[config.mk]
export PLATFORM = asap7
export DESIGN_NAME = t5_wbck
export DESIGN_NICKNAME = d
export VERILOG_FILES = /design/src/rtl/t5_wbck.sv
export SDC_FILE = /design/constraint.sdc
export NUM_CORES = 1
export LEC_CHECK = 0
export ABC_CLOCK_PERIOD_IN_PS = 250
export BUFFER_PORTS_ARGS = -buffer_cell BUFx2_ASAP7_75t_R
export CAP_MARGIN = 15
export CORE_MARGIN = 3
export CORE_UTILIZATION = 32
export CORNER = BC
export DETAILED_ROUTE_END_ITERATION = 12
export GPL_TIMING_DRIVEN = 0
export PLACE_DENSITY = 0.53
export REMOVE_ABC_BUFFERS = 1
export SYNTH_ARGS = -nofsm -noshare
export SYNTH_HDL_FRONTEND = slang
export SYNTH_SLANG_ARGS = --single-unit
export TNS_END_PERCENT = 5
[constraint.sdc]
# times in ps, capacitances in fF
create_clock -name sclk -period 250 [get_ports sclk]
set_input_delay 12.5 -clock sclk [delete_from_list [all_inputs] [get_ports sclk]]
set_output_delay 12.5 -clock sclk [all_outputs]
set_load 10 [all_outputs]
[src/rtl/t5_wbck.sv]
// t5_wbck: write-back stage that merges ALU results and FIFO-buffered load returns
// onto the register-file write port, with per-hart load tracking and anti-starvation stalls.
module t5_wbck #(
    parameter int XLEN   = 32,
    parameter int DEPTH  = 4,
    parameter int STARVE = 8
) (
    input  logic            sclk,
    input  logic            srst_n,
    input  logic            awre,
    input  logic [1:0]      ahart,
    input  logic [4:0]      arda,
    input  logic [XLEN-1:0] ardd,
    input  logic            lvld,
    output logic            lrdy,
    input  logic [1:0]      lhart,
    input  logic [4:0]      lrda,
    input  logic [XLEN-1:0] lrdd,
    output logic            mwre,
    output logic [1:0]      mhart,
    output logic [4:0]      rd0a,
    output logic [XLEN-1:0] rd0d,
    output logic            lstall,
    output logic [3:0]      lpend
);
    localparam int PW = $clog2(DEPTH);
    localparam int CW = $clog2(DEPTH + 1);
    localparam int SW = $clog2(STARVE + 1);

    typedef struct packed {
        logic [1:0]      hart;
        logic [4:0]      rda;
        logic [XLEN-1:0] rdd;
    } entry_t;

    entry_t          mem_q [DEPTH];
    entry_t          mem_d [DEPTH];
    entry_t          head;
    logic [PW-1:0]   rd_ptr_q, rd_ptr_d, wr_ptr_q, wr_ptr_d;
    logic [CW-1:0]   count_q, count_d;
    logic [SW-1:0]   starve_q, starve_d;
    logic            mwre_q, mwre_d, lstall_q, lstall_d;
    logic [1:0]      mhart_q, mhart_d;
    logic [4:0]      rd0a_q, rd0a_d;
    logic [XLEN-1:0] rd0d_q, rd0d_d;
    logic            alu_live, empty, push, pop;

    always_comb begin
        alu_live = awre && (arda != '0);
        empty    = count_q == '0;
        lrdy     = srst_n && (count_q != CW'(DEPTH));
        push     = lvld && lrdy && (lrda != '0);
        pop      = !alu_live && !empty;
        head     = mem_q[rd_ptr_q];
        mem_d    = mem_q;
        if (push) mem_d[wr_ptr_q] = '{hart: lhart, rda: lrda, rdd: lrdd};
        // DEPTH is a power of two, so pointers wrap by natural overflow
        wr_ptr_d = push ? wr_ptr_q + PW'(1) : wr_ptr_q;
        rd_ptr_d = pop ? rd_ptr_q + PW'(1) : rd_ptr_q;
        count_d  = count_q + CW'(push) - CW'(pop);
        starve_d = (pop || empty) ? '0 :
                   (alu_live && starve_q != SW'(STARVE)) ? starve_q + SW'(1) : starve_q;
        lstall_d = (starve_d == SW'(STARVE)) || (count_d >= CW'(DEPTH - 1));
        mwre_d   = alu_live || pop;
        mhart_d  = alu_live ? ahart : pop ? head.hart : mhart_q;
        rd0a_d   = alu_live ? arda  : pop ? head.rda  : rd0a_q;
        rd0d_d   = alu_live ? ardd  : pop ? head.rdd  : rd0d_q;
    end

    always_comb begin
        lpend = '0;
        for (int i = 0; i < DEPTH; i++)
            if (CW'(i) < count_q) lpend[mem_q[rd_ptr_q + PW'(i)].hart] = 1'b1;
    end

    always_ff @(posedge sclk or negedge srst_n) begin
        if (!srst_n) begin
            rd_ptr_q <= '0;
            wr_ptr_q <= '0;
            count_q  <= '0;
            starve_q <= '0;
            mwre_q   <= 1'b0;
            mhart_q  <= '0;
            rd0a_q   <= '0;
            rd0d_q   <= '0;
            lstall_q <= 1'b0;
        end else begin
            rd_ptr_q <= rd_ptr_d;
            wr_ptr_q <= wr_ptr_d;
            count_q  <= count_d;
            starve_q <= starve_d;
            mwre_q   <= mwre_d;
            mhart_q  <= mhart_d;
            rd0a_q   <= rd0a_d;
            rd0d_q   <= rd0d_d;
            lstall_q <= lstall_d;
        end
    end

    always_ff @(posedge sclk) mem_q <= mem_d;

    assign mwre   = mwre_q;
    assign mhart  = mhart_q;
    assign rd0a   = rd0a_q;
    assign rd0d   = rd0d_q;
    assign lstall = lstall_q;
endmodule

# After elaboration in Yosys (flattened, before gate mapping)
# Cells that the tools add are included.
[totals]
out_inout_bits = 46
ff_bits = 208
wordCells = 113
[classes]
mux = 35
magnitude_cmp = 19
eq_ne = 3
bitwise = 8
addsub = 7
n_reduce_logical = 20
[op_table]
columns = ["op", "n"]
rows = [
  ["$mux 39", 9],
  ["$bmux 39 s2", 4],
  ["$bwmux 156", 1],
  ["$demux 39 s2", 1],
  ["$mux 32", 2],
  ["$mux 4", 6],
  ["$ge 3x3->1 const B", 5],
  ["$not 2->3", 5],
  ["$lt 2x3->1 const B", 4],
  ["$or 4x4->4", 3],
  ["$logic_and 1x1->1", 11],
  ["$mux 5", 2],
  ["$reduce_bool 5->1", 2],
  ["$demux 1 s2", 4],
  ["$ge 2x1->1 const B", 4],
  ["$lt 1x3->1 const A", 2],
  ["$lt 2x3->1 const A", 2],
  ["$add 2x1->2 const B", 2],
  ["$add 2x2->2 const B", 2],
  ["$add 4x1->4 const B", 1],
  ["$eq 4x4->1 const B", 1],
  ["$mux 1", 4],
  ["$mux 2", 2],
  ["$ne 4x4->1 const B", 1],
  ["other kinds (9)", 12],
]

# Depth between registers and ports, before layout
[depth]
depth_word = 15
ltp_mapped = 11
depth_no_buf = 10

# Least setup slack after synthesis
# OpenSTA, ideal clock, no wires.
[synth_path]
path_type = "reg2reg"
from = "register count_q[1]"
to = "register lstall_q, in the netlist lstall"
stages_incl_launch_ff = 12
n_path_buf = 2
arrival_time_ps = 272.7
t_required_ps = 244.1
setup_ps = 5.9
slack_ps = -28.6
synth_period_minus_slack_ps = 278.6
path_cell_list = "DFFASRHQNx1 > BUFx6f > AND3x1 > BUFx2 > AO21x1 > XOR2x2 > NOR2x1 > FAx1 > XNOR2x2 > XNOR2x2 > OR2x2 > AO221x1"
[synth_via]
elab_chain_cells = 8
word_cells_on_any_way = 14
classes_between = "add/sub (2); order compare (1); eq/ne (2); mux (1); reduce/logical (8)"
[synth_rtl]
columns = ["element", "line_no", "text"]
rows = [
  ["from (decl)", "40", "logic [CW-1:0] count_q, count_d;"],
  ["from (signal assigned)", "90", "count_q <= count_d;"],
  ["$ne 3x3->1", "51", "lrdy = srst_n && (count_q != CW'(DEPTH));"],
  ["$logic_and 1x1->1", "51", ""],
  ["$logic_and 1x1->1 (2 in series)", "52", "push = lvld && lrdy && (lrda != '0);"],
  ["$add 3x1->3", "60", "count_d = count_q + CW'(push) - CW'(pop);"],
  ["$sub 3x1->3 *", "60", ""],
  ["net count_d[2]", "40", ""],
  ["$ge 3x2->1 *", "63", "lstall_d = (starve_d == SW'(STARVE)) || (count_d >= CW'(DEPTH - 1));"],
  ["$logic_or 1x1->1 *", "63", ""],
  ["net lstall_d", "42", "logic mwre_q, mwre_d, lstall_q, lstall_d;"],
  ["to (signal assigned)", "96", "lstall_q <= lstall_d;"],
  ["to (decl)", "42", ""],
]
# The timed path passes the listed nets; every way through them passes the cells marked *.
# A chain may end at the register's enable or synchronous reset.

# Worst setup path after layout
[layout_path]
from = "register rd_ptr_q[0]"
to = "output port lpend[1]"
[layout_via]
elab_chain_cells = 15
word_cells_on_any_way = 46
classes_between = "add/sub (3); order compare (8); mux (24); bitwise (7); reduce/logical (4)"
[layout_rtl]
columns = ["element", "line_no", "text"]
rows = [
  ["from (decl)", "39", "logic [PW-1:0] rd_ptr_q, rd_ptr_d, wr_ptr_q, wr_ptr_d;"],
  ["from (signal assigned)", "88", "rd_ptr_q <= rd_ptr_d;"],
  ["$add 2x1->2 or $not 2->3 (tied branches)", "73", "if (CW'(i) < count_q) lpend[mem_q[rd_ptr_q + PW'(i)].hart] = 1'b1;"],
  ["$not 2->3 (implied by the code) or $bmux 39 s2 (tied branches)", "73", ""],
  ["$bmux 39 s2 or $mux 39 (tied branches)", "73", ""],
  ["$mux 39 (implied by the code)", "73", ""],
  ["$mux 39 (implied by the code) (tied with other cells)", "73", ""],
  ["$lt 2x3->1 (implied by the code) (tied with other cells)", "73", ""],
  ["$logic_and 1x1->1 (implied by the code) or $mux 1 (tied branches)", "73", ""],
  ["$mux 1 (implied by the code) or $demux 1 s2 (tied branches)", "73", ""],
  ["$demux 1 s2 or $mux 4 (tied branches)", "73", ""],
  ["$or 4x4->4 (no source line)", "n/a", ""],
  ["$mux 4", "73", ""],
  ["$or 4x4->4 (no source line)", "n/a", ""],
  ["$mux 4", "73", ""],
  ["$or 4x4->4 (no source line)", "n/a", ""],
  ["$mux 4 *", "73", ""],
  ["to (decl)", "24", "output logic [3:0] lpend"],
]
# Mark *: on every way between the ends. The rest lies on a longest branch, timed or not. The select of a mux whose other input is x is not followed.

==> insert_results.sql <==
INSERT INTO impl_metrics (metric_group, metric, value, unit) VALUES
('job', 'max-cap-violations', '0', ''),
('logic_synthesis', 'ys_top_cells_by_area', 'DFFHQNx1 31%, DFFASRHQNx1 13%, OA211x2 9.8%, NAND2x1 7.7%, NOR2x1 7.0%', ''),
('cts', 'ctsLongestPathBuffers', '3', ''),
('logic_synthesis', 'postSynthAreaPerCell', '0.133', 'um2'),
('logic_synthesis', 'yosysWarningCount', '1', ''),
('worst_setup_path', 'worst_ep_required', '238', 'ps'),
('run_status', 'run_status', 'finished with violations', ''),
('global_routing', 'grt_remaining_overflow', '0', ''),
('die', 'io-pin-count', '128', ''),
('cts', 'clock-root-buffer', 'BUFx8', ''),
('run_status', 'violations', 'negative setup slack', ''),
('drt', 'vias', '11700', ''),
('cts', 'source_to_sink_clock_delay_at_the_later_pin_of_the_worst_skew_pair', '63', 'ps'),
('sta', 'clock_skew', '5.10', 'ps'),
('logic_synthesis', 'synth-async-reset-ratio', '25.0', '%'),
('logic_synthesis', 'synth_top_area_share', '30.8', '%'),
('sta', 'fin_worst_hold_slack', '1.94', 'ps'),
('die', 'die-height', '27.5', 'um'),
('cells_and_area', 'synthToLayoutAreaGrowth', '30.6', '%'),
('worst_setup_path', 'critical_path.endpoint_type', 'output pin', ''),
('cts', 'cts_tree', 'built', ''),
('hold_path', 'min_path_cells', '5', ''),
('power', 'peakVddDrop', '0.0254', 'V'),
('hold_path', 'holdCritStartpoint', 'lrdd[18]', ''),
('die', 'dieWidth', '27.5', 'um'),
('sta', 'setup_ws', '-34.1', 'ps'),
('hold_path', 'worstHoldPathType', 'input pin to flip-flop', ''),
('cts', 'cts_sinks', '208', ''),
('cells_and_area', 'num_antenna_cells', '0', ''),
('worst_setup_path', 'crit_type', 'flip-flop to output pin', ''),
('logic_synthesis', 'yosysUniqueCellTypes', '40', ''),
('die', 'initial_core_util', '32.7', '%'),
('cells_and_area', 'nNetsFinal', '1658', ''),
('drt', 'drc_errors', '0', ''),
('drt', 'average_detailed_routed_wire_length_per_instance', '2.36', 'um'),
('sta', 'min_period', '284', 'ps'),
('sta', 'hold_viol_final', '0', ''),
('placed_design', 'gp_congestion', '0.519', ''),
('logic_synthesis', 'netlist.top_cell.by_area', 'DFFHQNx1', ''),
('worst_setup_path', 'reg_to_reg_slack_setup', '-15', 'ps'),
('global_routing', 'grt_pass1_vias', '10600', ''),
('logic_synthesis', 'synthTopCellsByCount', '156 x DFFHQNx1, 138 x INVx1, 130 x NAND2x1', ''),
('worst_setup_path', 'critical_path_data_arrival_time', '272', 'ps'),
('sta', 'share_of_the_cycle_needed_by_the_critical_path_after_routing', '114', '%'),
('logic_synthesis', 'most_common_cell_in_the_netlist', 'DFFHQNx1', ''),
('die', 'placeableCoreArea', '451', 'um2'),
('drt', 'route.detailed.vias_per_inst', '6.71', ''),
('drt', 'wl_m2', '1700', 'um'),
('sta', 'grt_setup_unrepaired', 'yes', ''),
('cts', 'cts-htree-levels', '1', ''),
('cts', 'numCtsBuffers', '14', ''),
('drt', 'dr.pass1.iters', '4', ''),
('cells_and_area', 'final_design_area_no_fill', '193', 'um2'),
('logic_synthesis', 'synth-seq-cells', '208', ''),
('hold_path', 'worst_hold_path.endpoint', 'mem_q[135]$_DFFE_PP_', ''),
('cells_and_area', 'finish.utilization', '42.8', '%'),
('global_routing', 'gr-usage-all-layers', '6.19', '%'),
('sta', 'tightestPinTransition', '220', 'ps'),
('sta', 'final_max_slew_viols', '0', ''),
('sta', 'slew_headroom', '31.3', '%'),
('placed_design', 'hpwlAfterDp', '2220', 'um'),
('power', 'p_leak', '112', 'nW'),
('worst_setup_path', 'largest_fanout_on_the_critical_path', '10', ''),
('sta', 'setup-tns-final', '-440', 'ps'),
('logic_synthesis', 'ys.flop_type', 'DFFHQNx1', ''),
('cts', 'cts.reportedPaths.clkPinSlew', '14', 'ps'),
('drt', 'detailroute.wirelength.m4', '351', 'um'),
('drt', 'ant_nets_after_route', '0', ''),
('sta', 'finalSetupViolCount', '56', ''),
('cells_and_area', 'nFillCells', '2234', ''),
('global_routing', 'grt_pass1_wl', '6010', 'um');
state kept, by name (all words and copies together) (netlist names):
| register | flops |
|---|---|
| mwre | 1 |
| mhart | 2 |
| rd0d | 32 |
| rd_ptr_q | 2 |
| starve_q | 4 |
| mem_q | 156 |
| wr_ptr_q | 2 |
| lstall | 1 |
| count_q | 3 |
| rd0a | 5 |
cells by family after synthesis:
kind of cell / synth area share [%]
simple gates: 19.7
other cells: 0.0296
fa+ha+maj: 0.138
compound gates: 25.0
flops: 44.1
xor+xnor: 0.977
buf+inv: 10.0
area by class of cell:
cell class              count  area, um2  share of cell area [%]
inverters                 138       6.18                    3.20
flip-flops and latches    208       65.2                    33.8
multi-input cells         687       70.3                    36.4
clock inverters             6      0.831                   0.431
well taps                 156       4.55                    2.36
tie cells                  52       2.27                    1.18
repair buffers            474       39.0                    20.2
clock buffers              18       4.64                    2.40
worst max-delay path by stage:
| stage | endpoint | cells past startpoint | from |
|---|---|---|---|
| floorplan | lpend[2] | 4 | rd_ptr_q[0]$_DFFE_PN0P_ |
| global placement | lpend[2] | 5 | rd_ptr_q[0]$_DFFE_PN0P_ |
| detailed placement | mem_q[145]$_DFFE_PP_ | 5 | srst_n |
| CTS | lpend[1] | 8 | rd_ptr_q[1]$_DFFE_PN0P_ |
| global route | lpend[2] | 8 | rd_ptr_q[1]$_DFFE_PN0P_ |
| finish | lpend[1] | 8 | rd_ptr_q[0]$_DFFE_PN0P_ |
per-stage QoR:
stage	std cells	power, mW
after global routing	1739	9.13
after detailed placement	1376	7.27
after global placement	1360	6.71
after CTS	1726	8.80
final	1739	8.82
after floorplan	1077	6.23
where the power goes:
part	internal, mW	total [mW]	switching, mW	leakage, nW
Combinational	2.60	4.95	2.35	77.3
Sequential	2.38	2.85	0.471	29.7
Clock	0.532	1.03	0.495	5.09
Total	5.51	8.82	3.31	112
metal layers:
metal | GRT usage [%] | up-vias | part of all wire, %
M7 | 0 | - | 0
M6 | 0 | 0 | 0.097
M5 | 1.52 | 2 | 3.9
M4 | 2.09 | 94 | 8.6
M3 | 12.3 | 511 | 46
M2 | 14.2 | 6472 | 41
M1 | - | 4589 | -
cells in the final DEF (no fill, tap or decap), types with 5 or more instances in the layout:
| cell | n |
|---|---|
| BUFx2 | 422 |
| DFFHQNx1 | 156 |
| INVx1 | 134 |
| NAND2x1 | 124 |
| OA211x2 | 124 |
| NOR2x1 | 119 |
| AO21x2 | 92 |
| AO21x1 | 66 |
| DFFASRHQNx1 | 52 |
| TIEHIx1 | 52 |
| OA21x2 | 50 |
| OR3x1 | 43 |
| BUFx3 | 24 |
| BUFx16f | 16 |
| BUFx12f | 10 |
| AND5x2 | 9 |
| BUFx6f | 9 |
| NAND2x2 | 7 |
| AND2x2 | 6 |
| XNOR2x2 | 6 |
| OR2x2 | 5 |
what timing repair did:
| item | 4_1_cts | 5_1_grt |
|---|---|---|
| pin swaps | 20 | 21 |
| gates cloned | 11 | 1 |
| hold buffers | 288 | 9 |
| gates resized for setup | 43 | 15 |
| setup buffers | 27 | 3 |
| hold endpoints to repair | 231 | 9 |
| endpoints found under the setup margin | 180 | 128 |
critical path: stages, from the launching register on:
cell and delay, ps:
DFFASRHQNx1 42, BUFx6f 17, BUFx4f 19, NAND2x1 8
OA211x2 27, AO21x2 22, AO33x2 30, OR3x1 22
BUFx6f 17
(Power assumes the default switching activity.)
